===== config.mk =====
export PLATFORM = asap7
export DESIGN_NAME = ladybird_fetch
export DESIGN_NICKNAME = d
export VERILOG_FILES = /design/src/rtl/ladybird_config.sv /design/src/rtl/ladybird_fetch.sv
export SDC_FILE = /design/constraint.sdc
export NUM_CORES = 1
export LEC_CHECK = 0
export BUFFER_PORTS_ARGS = -buffer_cell BUFx2_ASAP7_75t_R
export CORE_UTILIZATION = 35
export CORNER = WC
export CTS_CLUSTER_DIAMETER = 10
export DETAILED_ROUTE_END_ITERATION = 10
export HOLD_SLACK_MARGIN = 12.0
export PLACE_DENSITY = 0.67
export SYNTH_ARGS = -nofsm -noshare
export SYNTH_HDL_FRONTEND = slang
export SYNTH_SLANG_ARGS = --single-unit

===== constraint.sdc =====
# times in ps, capacitances in fF
create_clock -name clk -period 915 [get_ports clk]
set_input_delay 137.25 -clock clk [delete_from_list [all_inputs] [get_ports clk]]
set_output_delay 137.25 -clock clk [all_outputs]
set_load 2 [all_outputs]

===== src/rtl/ladybird_config.sv =====
// Shared configuration for the ladybird core: machine width, instruction width
// and the fetch state encoding that trace/debug logic also decodes.
package ladybird_config;

    localparam int XLEN    = 32;
    localparam int INST_W  = 32;
    localparam int INST_SH = $clog2(INST_W);

    typedef enum logic [1:0] {
        REQ  = 2'd0,
        WAIT = 2'd1,
        RUN  = 2'd2
    } fetch_state_t;

endpackage


===== src/rtl/ladybird_fetch.sv =====
// Instruction fetch stage: owns the PC, requests whole lines from the I-cache
// and serves 32-bit words to decode out of a single-entry line buffer.
module ladybird_fetch
    import ladybird_config::*;
#(
    parameter int              LINE_W   = 7,
    parameter logic [XLEN-1:0] RESET_PC = '0
) (
    input  logic                     clk,
    input  logic                     nrst,
    input  logic                     i_redirect,
    input  logic [XLEN-1:0]          i_redirect_pc,
    input  logic                     i_fence,
    output logic                     c_valid,
    output logic [XLEN-1:0]          c_addr,
    input  logic                     c_ready,
    input  logic                     c_rvalid,
    input  logic [XLEN-1:0]          c_raddr,
    input  logic [(1<<LINE_W)-1:0]   c_rdata,
    output logic                     c_rready,
    output logic                     inst_valid,
    output logic [XLEN-1:0]          inst_pc,
    output logic [INST_W-1:0]        inst_data,
    input  logic                     inst_ready
);

    localparam int OFF_W  = LINE_W - 3;
    localparam int TAG_W  = XLEN - OFF_W;
    localparam int DATA_W = 1 << LINE_W;

    fetch_state_t        state_q, state_d;
    logic [XLEN-1:0]     pc_q, pc_d;
    logic                buf_valid_q, buf_valid_d;
    logic [TAG_W-1:0]    buf_tag_q, buf_tag_d;
    logic [DATA_W-1:0]   buf_data_q, buf_data_d;
    logic                fence_pend_q, fence_pend_d;

    logic [XLEN-1:0]     redir_pc;
    logic [XLEN-1:0]     pc_inc;
    logic [TAG_W-1:0]    pc_tag;
    logic [TAG_W-1:0]    redir_tag;
    logic [TAG_W-1:0]    resp_tag;
    logic [TAG_W-1:0]    want_tag;
    logic [LINE_W-1:0]   word_sel;
    logic                hit;
    logic                fire;
    logic                req_fire;
    logic                unused_bits;

    assign redir_pc  = {i_redirect_pc[XLEN-1:2], 2'b00};
    assign pc_inc    = pc_q + XLEN'(4);
    assign pc_tag    = pc_q[XLEN-1:OFF_W];
    assign redir_tag = redir_pc[XLEN-1:OFF_W];
    assign resp_tag  = c_raddr[XLEN-1:OFF_W];
    // A response is matched against the line the PC will hold after this cycle.
    assign want_tag  = i_redirect ? redir_tag : pc_tag;
    assign hit       = buf_valid_q && (buf_tag_q == pc_tag);
    assign word_sel  = {pc_q[LINE_W-4:2], {INST_SH{1'b0}}};

    assign c_valid    = (state_q == REQ);
    assign c_addr     = {pc_tag, {OFF_W{1'b0}}};
    assign c_rready   = 1'b1;
    assign inst_valid = (state_q == RUN) && hit;
    assign inst_pc    = pc_q;
    assign inst_data  = buf_data_q[word_sel +: INST_W];

    assign fire     = inst_valid && inst_ready;
    assign req_fire = c_valid && c_ready;

    assign unused_bits = &{1'b0, c_raddr[OFF_W-1:0], i_redirect_pc[1:0]};

    always_comb begin
        // NOTE: every _d starts as its _q so no path through this block infers a latch.
        state_d      = state_q;
        pc_d         = pc_q;
        buf_valid_d  = buf_valid_q;
        buf_tag_d    = buf_tag_q;
        buf_data_d   = buf_data_q;
        fence_pend_d = fence_pend_q;

        if (fire)       pc_d = pc_inc;
        if (i_redirect) pc_d = redir_pc;

        unique case (state_q)
            // An accepted request always moves to WAIT, even under redirect, so
            // only one request is ever outstanding; the line compare drops it.
            REQ: if (req_fire) state_d = WAIT;
            WAIT: begin
                if (c_rvalid) begin
                    fence_pend_d = 1'b0;
                    if (!i_fence && !fence_pend_q && resp_tag == want_tag) begin
                        buf_valid_d = 1'b1;
                        buf_tag_d   = resp_tag;
                        buf_data_d  = c_rdata;
                        state_d     = RUN;
                    end else begin
                        state_d = REQ;
                    end
                end else if (i_fence) begin
                    fence_pend_d = 1'b1;
                end
            end
            RUN: begin
                if (i_redirect)
                    state_d = (buf_valid_q && redir_tag == buf_tag_q) ? RUN : REQ;
                else if (!hit || (fire && pc_inc[XLEN-1:OFF_W] != pc_tag))
                    state_d = REQ;
            end
            default: state_d = REQ;
        endcase

        if (i_fence) begin
            buf_valid_d = 1'b0;
            if (state_q == RUN) state_d = REQ;
        end
    end

    always_ff @(posedge clk) begin
        if (!nrst) begin
            state_q      <= REQ;
            pc_q         <= {RESET_PC[XLEN-1:2], 2'b00};
            buf_valid_q  <= 1'b0;
            buf_tag_q    <= '0;
            // NOTE: the line buffer is a plain register, reset so inst_data reads 0 out of reset.
            buf_data_q   <= '0;
            fence_pend_q <= 1'b0;
        end else begin
            state_q      <= state_d;
            pc_q         <= pc_d;
            buf_valid_q  <= buf_valid_d;
            buf_tag_q    <= buf_tag_d;
            buf_data_q   <= buf_data_d;
            fence_pend_q <= fence_pend_d;
        end
    end

endmodule


---- Word level (Yosys, flattened, before mapping) ----
Cells that the tools add are included.
Widths: inputs -> output; s select.
word-level totals
  bits in registers ....................... 192
  bits in latches ......................... 0
  bits in writable memories ............... 0
  memory bits (read-only) ................. 0
  input bits .............................. 199
  word-level logic and storage cells ...... 49
  memories kept ........................... 0
operators by class
  add/subtract/negate cells ............... 1
  multiply operators ...................... 0
  divide/modulo/power cells ............... 0
  magnitude comparators ................... 0
  equal/unequal tests ..................... 6
  shift-type cells ........................ 1
  mux-type cells .......................... 14
  bitwise operators ....................... 1
  reductions and logical operators ........ 19
operator list
  operator               number
  $shiftx 128x8->32      1
  $eq 28x28->1           3
  $mux 32                2
  $add 32x3->32 const B  1
  $mux 28                1
  $ne 28x28->1           1
  $mux 2                 8
  $logic_and 1x1->1      8
  $pmux 2 s3             1
  $reduce_bool 2->1      2
  $reduce_or 2->1        2
  $logic_not 1->1        3
  $reduce_and 3->1       1
  $eq 2x1->1 const B     1
  $eq 2x2->1 const B     1
  $logic_not 2->1        1
  $mux 1                 2
  $reduce_and 2->1       1
  $logic_or 1x1->1       1
  $not 1->1              1

---- Logic depth before layout (Yosys ltp) ----
Gate-level depths: netlist (run 1).
  word-level depth ........................ 11
  mapped depth ............................ 11
  depth with buffers taken out ............ 6

---- Worst setup path after synthesis (run 1) ----
Ideal clock, no wire load.
  path kind ............................... input-to-reg
  start point ............................. input i_redirect
  end point ............................... register buf_data_q[10]
  library setup time ...................... 8.2 ps
  arrival time ............................ 632.5 ps
  setup slack ............................. 274.3 ps
  stages .................................. 11
  path buffers ............................ 5
  cells stage by stage .................... BUFx12f -> BUFx12f -> AND2x2 -> OR3x1 -> AO22x1 -> OR5x1 -> BUFx6f -> BUFx2 -> OR5x1 -> OA211x2 -> BUFx3
on the way
  longest elaborated chain between the ends .. 4
ends and longest elaborated chain
  item                               RTL line               RTL
  start: declaration                 ladybird_fetch.sv:11   input logic i_redirect,
  $mux 28                            ladybird_fetch.sv:56   assign want_tag = i_redirect ? redir_tag : pc_tag;
  $eq 28x28->1                       ladybird_fetch.sv:91   if (!i_fence && !fence_pend_q && resp_tag == want_tag) begin
  $logic_and 1x1->1                  ladybird_fetch.sv:91
  $reduce_and 3->1 (no source line)  -
  end signal: assignment             ladybird_fetch.sv:132  buf_data_q <= buf_data_d;
  end: declaration                   ladybird_fetch.sv:35   logic [DATA_W-1:0] buf_data_q, buf_data_d;
No other way between the ends.
A chain may end at the register's enable or synchronous reset.

---- Final worst setup path (run 1) ----
  start point ............................. register pc_q[3] (netlist: inst_pc[3])
  end point ............................... output inst_data[17]
on the way
  longest elaborated chain between the ends .. 1
ends and longest elaborated chain
  item                      RTL line               RTL
  start: declaration        ladybird_fetch.sv:32   logic [XLEN-1:0] pc_q, pc_d;
  start signal: assignment  ladybird_fetch.sv:121  pc_q <= {RESET_PC[XLEN-1:2], 2'b00};
  start signal: assignment  ladybird_fetch.sv:129  pc_q <= pc_d;
  $shiftx 128x8->32         ladybird_fetch.sv:65   assign inst_data = buf_data_q[word_sel +: INST_W];
  end: declaration          ladybird_fetch.sv:23   output logic [INST_W-1:0] inst_data,
No other way between the ends.

==> impl_results.md, run 1 <==
- Status: finished clean
- M3 wire length: 2.585 mm
- Tcrit/Tclk final: 81.38%
- Hold_buf cts: 0
- Dpl cell area: 195.4 sq um
- Avg Inst Size Synth: 0.1173 sq um
- DRT M2 WL: 1.990 mm
- Hold EP: inst_pc[17]
- Wirelength per Cell: 3.050 um
- Hold Startpoint: i_redirect_pc[17]
- Setup violations, final: 0
- Initial DRC Count: 448
- PortBufs: 284
- Critical path type: flop to output port
- Launch point of the worst reg-to-reg path: inst_pc[22]
- Critical Path, Cell by Cell: BUFx5 > NOR2x1 > AO21x1 > AO21x1 > BUFx2
- R2R Path End: buf_data_q[78]
- Fin nets: 1847
- Largest net degree at the start of global routing: 97
- PD cells: 2493 nW/um^2
- Critical path's slowest cell: DFFHQNx3
- Area leader, netlist: DFFHQNx1
- Root buf cell: BUFx8
- Maximum single-stage delay on the critical path: 150 ps
- Routability cong.: 0.6100
- Post-synthesis simple-gate area fraction: 23.38%
- First-pass GRT wire length: 8.109 mm
- Post-cts resize count: 0
- Most used cell, CP: AO21x1
- Compound-gate portion of the synthesized area: 22.08%
- Post-synthesis adder-cell area fraction: 0%
- Ports: 298
- CTS sink cnt: 190
- Final Hold Fails: 0
- Delay-heaviest family, CP: buffers and inverters
- Synth Flop Type: DFFHQNx1
- Yosys reg bits: 190
- Num CTS Buffers: 17
- Min-delay worst type: input pin to flop
- Fillers: 2571
- Max-slew headroom: 18.47%
- Post-detail-place hpwl: 4.081 mm
- Startpoint types: flop
- RSZ-0062 raised after global routing: no
- Crit path required time: 778 ps
- Post-synth cell types: 39
- Fin Setup TNS: 0 ps
- Vias/cell: 8.495
- Top cells by area, synth: DFFHQNx1 28%, OA211x2 12%, OR5x1 9.8%
- Setup bufs post-CTS: 0
- Synth Instances: 1667
- Final non-filler cell area: 205.5 sq um
- Total gr overflow: 0
- Post-Route Utilization: 37.07%
- Main combinational cell family by area after synthesis: simple AND/OR/NAND/NOR gates
- Post-synthesis sequential area ratio: 28.32%
- Max Freq: 1343 MHz
- Insertion delay to the later sink of the worst-skew pair: 122 ps
- Routed vias: 15590
- XOR/XNOR Fraction of Synth Area: 6.313%
- TritonCTS clock tree: done
- Vias in the first global route: 14040
- Crit path time final: 744.6 ps
- Rows: 87
- DRT Pass-1 Iters: 4
- Antenna viol nets, final: 0
- Commonest non-fill, non-tap cell in the layout: BUFx2
- Top-area cell type share of the netlist area: 28.32%
- Worst-path clk slew: 23 ps
- Layout cell share with drive strength beyond 1: 43.35%
- VDD IR max: 1084 uV
- Worst EP arrival: 607 ps
- Static leakage: 2623 nW
- Area Overhead vs Synth: 5.038%
- Slew @ Worst Pin: 260.9 ps
- Post-Syn Area: 195.6 sq um
- Post-Route WL: 5.597 mm
- DR WL M4: 850 um
- DR top layer: M5
- CP bufs+invs: 2
- Residual DRC count: 0
- CP Capture Type: output port
- Hold Path Depth: 2
- CP max FO: 67
- Max Cap Viol: 0
- Antenna cell count: 0
- Syn. warnings: 1
- Die Height: 25.64 um
- Core ar.: 554.3 sq um
- Worst-case reg-to-reg path depth: 7
- Flop2flop setup slack: 218 ps
- Die area: 657.5 sq um
- Largest buffer count on any clock path: 2
- Most used cells in the layout excluding fill and tap cells: 299 x BUFx2, 209 x INVx1, 205 x OA211x2
- Die width: 25.64 um
- H-Tree Level Count: 4
- Pins over their slew limit: 0
- Total Routing Usage GR: 10.04%
- Clock skew: 10.30 ps
- Async SR Flop Fraction: 0%
- Initial Util: 35.29%
==> cell families after synthesis <==
kind of cell	Yosys count
other cells	2
xor+xnor	77
simple gates	449
flops	190
compound gates	376
buf+inv	573
==> stage by stage <==
stage / cells / hold WS (ps) / total power, mW / setup WS (ps)
2_1_floorplan: 1672 / 109.8 / 0.2555 / 274.3
3_3_place_gp: 1803 / 113.3 / 0.2745 / 89.93
3_5_place_dp: 1803 / 113.3 / 0.2747 / 88.92
4_1_cts: 1835 / 56.54 / 0.5134 / 177.8
5_1_grt: 1835 / 54.91 / 0.5237 / 151.2
6_report: 1835 / 62.39 / 0.5122 / 170.4
==> area by class of cell <==
type                    count  area, sq um  area share (%)
multi-input cells         902        101.3           49.29
flip-flops and latches    190        55.45           26.99
repair buffers            319        24.04           11.70
inverters                 211        9.258           4.506
clock buffers              22        7.494           3.647
well taps                 174        5.074           2.469
clock inverters            10        2.581           1.256
tie cells                   7       0.3062          0.1490
==> layer usage <==
| metal | vias up | GRT usage [%] |
|---|---|---|
| M3 | 1380 | 19.41 |
| M4 | 156 | 4.921 |
| M2 | 8313 | 22.44 |
| M5 | 0 | 2.376 |
| M1 | 5739 | - |
| M7 | - | 0 |
| M6 | 0 | 0 |
==> Yosys cell counts (13+ instances only) <==
cell type  number
AND2x2         26
AND3x1         22
AND4x1         21
AO21x1         82
BUFx2         200
BUFx3         155
DFFHQNx1      190
INVx1         211
NAND2x1        53
NOR2x1         60
OA211x2       205
OA21x2         23
OAI21x1        13
OR2x2          20
OR3x1          32
OR4x1          32
OR5x1         164
XNOR2x2        28
XOR2x2         49
==> how the worst max path moves through the flow <==
stage                     startpoint  slack (ps)             end  cells after the start
after floorplan           i_redirect         274  buf_data_q[10]                     11
after global placement    i_redirect          90   buf_data_q[9]                      9
after detailed placement  i_redirect          89   buf_data_q[6]                      9
after CTS                 inst_pc[3]         178   inst_data[17]                      5
after global routing      inst_pc[3]         151   inst_data[26]                      5
final                     inst_pc[3]         170   inst_data[17]                      5
==> worst reg2reg max path, stage by stage, from the launching register on <==
cell and delay (ps):
DFFHQNx1 135, NOR2x1 63, OR3x1 64, AO211x2 39, OR5x1 137, BUFx3 98
OR5x1 92, OA211x2 56
==> registers in the layout, summed over array words and instances, names as in the netlist <==
register / flops
buf_data_q: 128
inst_pc: 30
buf_tag_q: 28
state_q: 2
buf_valid_q: 1
fence_pend_q: 1
==> where the power goes <==
group          internal [mW]  switching [mW]
Clock                  0.149          0.0943
Sequential             0.196         0.00528
Combinational         0.0313          0.0339
Note: power is estimated with default switching activity, not from simulation.
==> run 2: changes to the inputs <==
PLACE_DENSITY = 0.69   (was 0.67)
clock period = 630 ps   (was 915 ps; I/O delays follow)
==> run 2 against run 1 <==
Global-route usage grew 0.16 points. Die area stayed put. Non-clock buffer count rose by 77. Sequential share of layout area decreased by 0.84 points. Wire length rose by 1.3%. Sequential cell count stayed put. Count of clock-buffer cells in the layout grew 1. Clock skew rose by 0.17 ps. Critical endpoint is now inst_valid. Setup slack got worse by 150 ps. Clock power is 34% higher. Cell area up 3.2%. Largest power group unchanged.
==> impl_results.md, run 2 (synthesized netlist as in run 1, its figures left out) <==
- Setup violations, final: 0 (unchanged)
- First-pass GRT wire length: 8.174 mm (was 8.109 mm)
- Internal power component: 0.5289 mW (was 0.3761 mW)
- Crit path required time: 536 ps (was 778 ps)
- Root buf cell: BUFx8 (unchanged)
- Slew @ Worst Pin: 200.8 ps (was 260.9 ps)
- Fin Hold WS: 21.08 ps (was 62.39 ps)
- Gate power share: 14.6% (was 13.1%)
- Core ar.: 554.3 sq um (unchanged)
- Largest buffer count on any clock path: 2 (unchanged)
- Status: finished clean (unchanged)
- Post-Route WL: 5.670 mm (was 5.597 mm)
- Non-Filler Instances: 1912 (was 1835)
- Num CTS Buffers: 17 (unchanged)
- Worst EP arrival: 514 ps (was 607 ps)
- Total Routing Usage GR: 10.20% (was 10.04%)
- Wirelength per Cell: 2.965 um (was 3.050 um)
- Most flop-heavy register: buf_data_q (unchanged)
- PortBufs: 284 (unchanged)
- Rows: 87 (unchanged)
- Worst-path clk slew: 23 ps (about the same)
- Vias/cell: 8.391 (was 8.495)
- Die width: 25.64 um (unchanged)
- Fin nets: 1924 (was 1847)
- Total gr overflow: 0 (unchanged)
- RSZ-0062 raised after global routing: no (unchanged)
- Startpoint types: flop (unchanged)
- Switching Share: 26.29% (was 26.06%)
- PD cells: 3402 nW/um^2 (was 2493 nW/um^2)
- Sw Pwr: 0.1896 mW (was 0.1335 mW)
- Placed Instances: 1877 (was 1803)
- Layout cell share with drive strength beyond 1: 45.86% (was 43.35%)
- Number of flip-flops under the largest register name: 128 (unchanged)
- VDD IR max: 2131 uV (was 1084 uV)
- Die Height: 25.64 um (unchanged)
- Worst-case reg-to-reg path depth: 8 (was 7)
- Routed vias: 16040 (was 15590)
- Max Cap Viol: 0 (unchanged)
- CP max FO: 8 (was 67)
- Antenna viol nets, final: 0 (unchanged)
- Residual DRC count: 0 (unchanged)
- Fin Setup TNS: 0 ps (unchanged)
- Post-Route Utilization: 38.25% (was 37.07%)
- Critical path type: flop to output port (unchanged)
- TritonCTS clock tree: done (unchanged)
- Vias in the first global route: 14180 (was 14040)
- Pins over their slew limit: 0 (unchanged)
- Commonest non-fill, non-tap cell in the layout: BUFx2 (unchanged)
- Hold Path Depth: 2 (unchanged)
- Max Freq: 1643 MHz
- Ports: 298 (unchanged)
- Antenna cell count: 0 (unchanged)
- Max-slew headroom: 37.25% (was 18.47%)
- Die area: 657.5 sq um (unchanged)
- Routability cong.: 0.6206 (was 0.6100)
- CP Capture Type: output port (unchanged)
- Most used cells in the layout excluding fill and tap cells: 344 x BUFx2, 209 x INVx1, 205 x OA211x2 (was 299 x BUFx2, 209 x INVx1, 205 x OA211x2)
- Min-delay worst type: input pin to flop (unchanged)
- Insertion delay to the later sink of the worst-skew pair: 121 ps (was 122 ps)
- Initial Util: 35.29% (unchanged)
- Largest net degree at the start of global routing: 88 (was 97)
- Crit path time final: 608.8 ps
- Initial DRC Count: 640 (was 448)
- H-Tree Level Count: 4 (unchanged)
- Sequential power share: 40.1% (was 39.4%)
- CTS sink cnt: 190 (unchanged)
- Area Overhead vs Synth: 8.400% (was 5.038%)
- Post-detail-place hpwl: 4.263 mm (was 4.081 mm)
- DRT Pass-1 Iters: 4 (unchanged)
- Tcrit/Tclk final: 96.63%
- Final Hold Fails: 0 (unchanged)
- Clk network pwr share: 45.2% (was 47.5%)
- Clock skew: 10.47 ps (was 10.30 ps)
- Static leakage: 2788 nW (was 2623 nW)
-- run 2: cell count changes in the layout (fill, tap and decap cells not counted), sizes merged --
cell	before	now
BUF	341	419
INV	214	213
-- run 2: per-stage QoR --
| stage | power [mW] | worst slack [ps] | area (sq um) |
|---|---|---|---|
| finish | 0.7213 | 21.25 | 212.1 |
| global route | 0.7392 | 2.256 | 212.1 |
| CTS | 0.7243 | 1.001 | 211.8 |
| detailed placement | 0.4025 | -11.06 | 202.3 |
| global placement | 0.4021 | -9.745 | 202.3 |
| floorplan | 0.3697 | 32.01 | 195.8 |
-- run 2: critical path: stages (launching register included) --
cell and delay (ps):
DFFHQNx1 87, BUFx3 49, XNOR2x2 48, AND4x1 56, AND2x2 43, AND3x1 42, AND2x2 35, BUFx3 28
-- run 2: what timing repair did --
action	4_1_cts	5_1_grt
setup buffers	1	1
resized for setup	2	8
endpoints found under the hold margin	1	0
hold buffers	1	0
pin swaps	0	3
setup endpoints to repair	12	11
-- run 2: per-layer routing --
metal,GRT usage (%),routed length (um),vias up
M7,0,0,-
M6,0,0,0
M5,2.475,186,0
M4,4.386,838,163
M3,19.98,2630,1482
M2,22.97,2014,8505
M1,-,-,5893
-- run 2: power groups by stage --
stage	registers, mW	clock network, mW	logic [mW]
floorplan	0.297	0	0.0727
detailed placement	0.299	0	0.104
global placement	0.299	0	0.103
CTS	0.289	0.330	0.104
global route	0.289	0.340	0.109
finish	0.290	0.326	0.105
-- run 2: path summary, 6_finish.rpt --
path                          start         endpoint  slack [ps]
setup / recovery        inst_pc[22]       inst_valid          21
hold / removal    i_redirect_pc[26]      inst_pc[26]          21
setup reg to reg         inst_pc[4]  buf_data_q[118]          31
hold reg to reg      buf_data_q[23]   buf_data_q[23]         114
-- run 2: area by class of cell --
| type | count | area [sq um] |
|---|---|---|
| Clock buffer | 23 | 6.926 |
| Clock inverter | 9 | 2.493 |
| Fill cell | 2590 | 342.3 |
| Inverter | 211 | 9.258 |
| Multi-Input combinational cell | 902 | 101.3 |
| Sequential cell | 190 | 55.45 |
| Tap cell | 174 | 5.074 |
| Tie cell | 7 | 0.3062 |
| Timing Repair Buffer | 396 | 31.27 |
==> run 3: changes to the inputs <==
REMOVE_ABC_BUFFERS = 1   (was unset)
TNS_END_PERCENT = 100   (was unset)
==> run 3 against run 2 <==
Sequential share of layout area shrank 0.070 points. Largest cell class unchanged. Non-clock buffer count grew 13. First-iteration DRC count shrank 36%. Register-to-register slack gained 4 ps. Clock skew shrank 1.1 ps. Critical endpoint unchanged. Clock power shrank 6.7%. Worst hold slack lost 0.57 ps. Critical path depth shrank 1. Highest routed layer unchanged.
==> impl_results.md, run 3 (synthesized netlist as in run 1, its figures left out) <==
- Status: finished clean (unchanged)
- Num CTS Buffers: 17 (unchanged)
- Routability cong.: 0.5979 (was 0.6206)
- CP max FO: 7 (was 8)
- Gate power share: 15.1% (was 14.6%)
- Area Overhead vs Synth: 8.690% (was 8.400%)
- Initial DRC Count: 409 (was 640)
- PD cells: 3292 nW/um^2 (was 3402 nW/um^2)
- Setup bufs post-CTS: 0 (was 1)
- Sequential power share: 41.5% (was 40.1%)
- Startpoint types: flop (unchanged)
- Delay-heaviest family, CP: simple AND/OR/NAND/NOR gates (unchanged)
- Antenna cell count: 0 (unchanged)
- Pins over their slew limit: 0 (unchanged)
- Critical path's slowest cell: DFFHQNx1 (unchanged)
- RSZ-0062 raised after global routing: no (unchanged)
- Sw Pwr: 0.1817 mW (was 0.1896 mW)
- Post-detail-place hpwl: 4.037 mm (was 4.263 mm)
- Setup violations, final: 0 (unchanged)
- Internal power component: 0.5155 mW (was 0.5289 mW)
- Final Hold Fails: 0 (unchanged)
- Dpl cell area: 204.5 sq um (was 202.3 sq um)
- CP bufs+invs: 1 (was 2)
- H-Tree Level Count: 4 (unchanged)
- Worst EP arrival: 513 ps (was 514 ps)
- Insertion delay to the later sink of the worst-skew pair: 120 ps (was 121 ps)
- Clk network pwr share: 43.4% (was 45.2%)
- Antenna viol nets, final: 0 (unchanged)
- CTS sink cnt: 190 (unchanged)
- TritonCTS clock tree: done (unchanged)
- FF+latch area: 55.45 sq um (unchanged)
- Fin nets: 1937 (was 1924)
- Most flop-heavy register: buf_data_q (unchanged)
- Routed vias: 16050 (was 16040)
- VDD IR max: 1505 uV (was 2131 uV)
- Slew @ Worst Pin: 203.1 ps (was 200.8 ps)
- Min-delay worst type: input pin to flop (unchanged)
- Total Routing Usage GR: 9.714% (was 10.20%)
- Residual DRC count: 0 (unchanged)
- Maximum single-stage delay on the critical path: 115 ps (was 87 ps)
- Die width: 25.64 um (unchanged)
- Die area: 657.5 sq um (unchanged)
- Most used cells in the layout excluding fill and tap cells: 343 x BUFx2, 209 x INVx1, 205 x OA211x2 (was 344 x BUFx2, 209 x INVx1, 205 x OA211x2)
- Worst setup margin: 22.28 ps (was 21.25 ps)
- First-pass GRT wire length: 7.886 mm (was 8.174 mm)
- Initial Util: 35.29% (unchanged)
- Total gr overflow: 0 (unchanged)
- Ports: 298 (unchanged)
- Clock skew: 9.333 ps (was 10.47 ps)
- Largest net degree at the start of global routing: 89 (was 88)
- PortBufs: 284 (unchanged)
- Max Freq: 1646 MHz (was 1643 MHz)
- Number of flip-flops under the largest register name: 128 (unchanged)
- DRT M2 WL: 1.977 mm (was 2.014 mm)
- Crit path time final: 607.7 ps (was 608.8 ps)
- Switching Share: 25.96% (was 26.29%)
- Vias in the first global route: 14370 (was 14180)
- Root buf cell: BUFx8 (unchanged)
- Crit path required time: 536 ps (about the same)
- Max-slew headroom: 36.53% (was 37.25%)
- M3 wire length: 2.473 mm (was 2.630 mm)
- Critical path type: flop to output port (unchanged)
- CP Capture Type: output port (unchanged)
- Critical Path, Cell by Cell: XOR2x2 > OR4x1 > NOR2x1 > AND3x1 > AND2x2 > BUFx2 (was BUFx3 > XNOR2x2 > AND4x1 > AND2x2 > AND3x1 > AND2x2 > BUFx3)
- Vias/cell: 8.344 (was 8.391)
- Final non-filler cell area: 212.6 sq um (was 212.1 sq um)
- Core ar.: 554.3 sq um (unchanged)
- Rows: 87 (unchanged)
- Static leakage: 2846 nW (was 2788 nW)
- Commonest non-fill, non-tap cell in the layout: BUFx2 (unchanged)
- Wirelength per Cell: 2.840 um (was 2.965 um)
- DR WL M4: 802 um (was 838 um)
- Fillers: 2617 (was 2590)
- Worst-path clk slew: 23 ps (about the same)
- Layout cell share with drive strength beyond 1: 46.23% (was 45.86%)
- Post-Route WL: 5.465 mm (was 5.670 mm)
- Largest buffer count on any clock path: 2 (unchanged)
- Multi-input logic area: 101.3 sq um (unchanged)
- Die Height: 25.64 um (unchanged)
- Max Cap Viol: 0 (unchanged)
- DRT Pass-1 Iters: 4 (unchanged)
- Place WS: -8.599 ps (was -11.06 ps)
- Tcrit/Tclk final: 96.46% (was 96.63%)
-- run 3: changes by cell type in the layout (fill, tap and decap cells not counted), sizes merged --
cell | previous run | this run
CKINVDC | 7 | 2
INV | 213 | 217
BUF | 419 | 432
-- run 3: worst paths after layout --
check	slack, ps	cells past startpoint	start	to
min	21	2	i_redirect_pc[31]	inst_pc[31]
max reg2reg	35	8	inst_pc[4]	buf_data_q[103]
min reg2reg	114	2	buf_data_q[11]	buf_data_q[11]
max	22	6	inst_pc[25]	inst_valid
-- run 3: timing repair --
action	4_1_cts	5_1_grt
pin swaps	0	6
resized for setup	5	4
hold endpoints to repair	0	2
endpoints found under the setup margin	20	17
hold buffers	0	2
-- run 3: power by group through the flow --
stage / Combinational [mW] / Sequential [mW] / Clock, mW
global placement: 0.104 / 0.299 / 0
finish: 0.106 / 0.290 / 0.304
floorplan: 0.0533 / 0.303 / 0
global route: 0.110 / 0.290 / 0.316
CTS: 0.105 / 0.290 / 0.307
detailed placement: 0.105 / 0.299 / 0
-- run 3: cell type report --
cell class	instances	area share (%)
multi-input cells	902	47.63
flip-flops and latches	190	26.08
repair buffers	409	15.74
inverters	211	4.354
clock buffers	23	3.065
well taps	174	2.386
clock inverters	8	0.5966
tie cells	7	0.1440
-- run 3: worst register-to-register path: stages (launching register included) --
cell	delay [ps]
DFFHQNx1	121
NOR2x1	48
OA21x2	45
OR4x1	60
OR4x1	71
BUFx6f	45
BUFx3	64
OR5x1	77
OA211x2	56
-- run 3: stage by stage --
step	utilization (%)	power (mW)	hold slack [ps]	TNS [ps]	instances
finish	38.36	0.7000	20.51	0	1924
global route	38.36	0.7163	12.77	0	1924
CTS	38.33	0.7017	12.42	0	1923
detailed placement	36.89	0.4037	113.3	-341.1	1892
global placement	36.89	0.4031	113.2	-2.316	1892
floorplan	-	0.3561	97.01	-101899	1310
-- run 3: layer usage --
| layer | up-vias | track usage (%) | part of all wire [%] |
|---|---|---|---|
| M1 | 5918 | - | - |
| M2 | 8578 | 22.27 | 36 |
| M3 | 1391 | 18.48 | 45 |
| M4 | 167 | 4.011 | 15 |
| M5 | 0 | 2.803 | 3.9 |
| M6 | 0 | 0 | 0 |
| M7 | - | 0 | 0 |
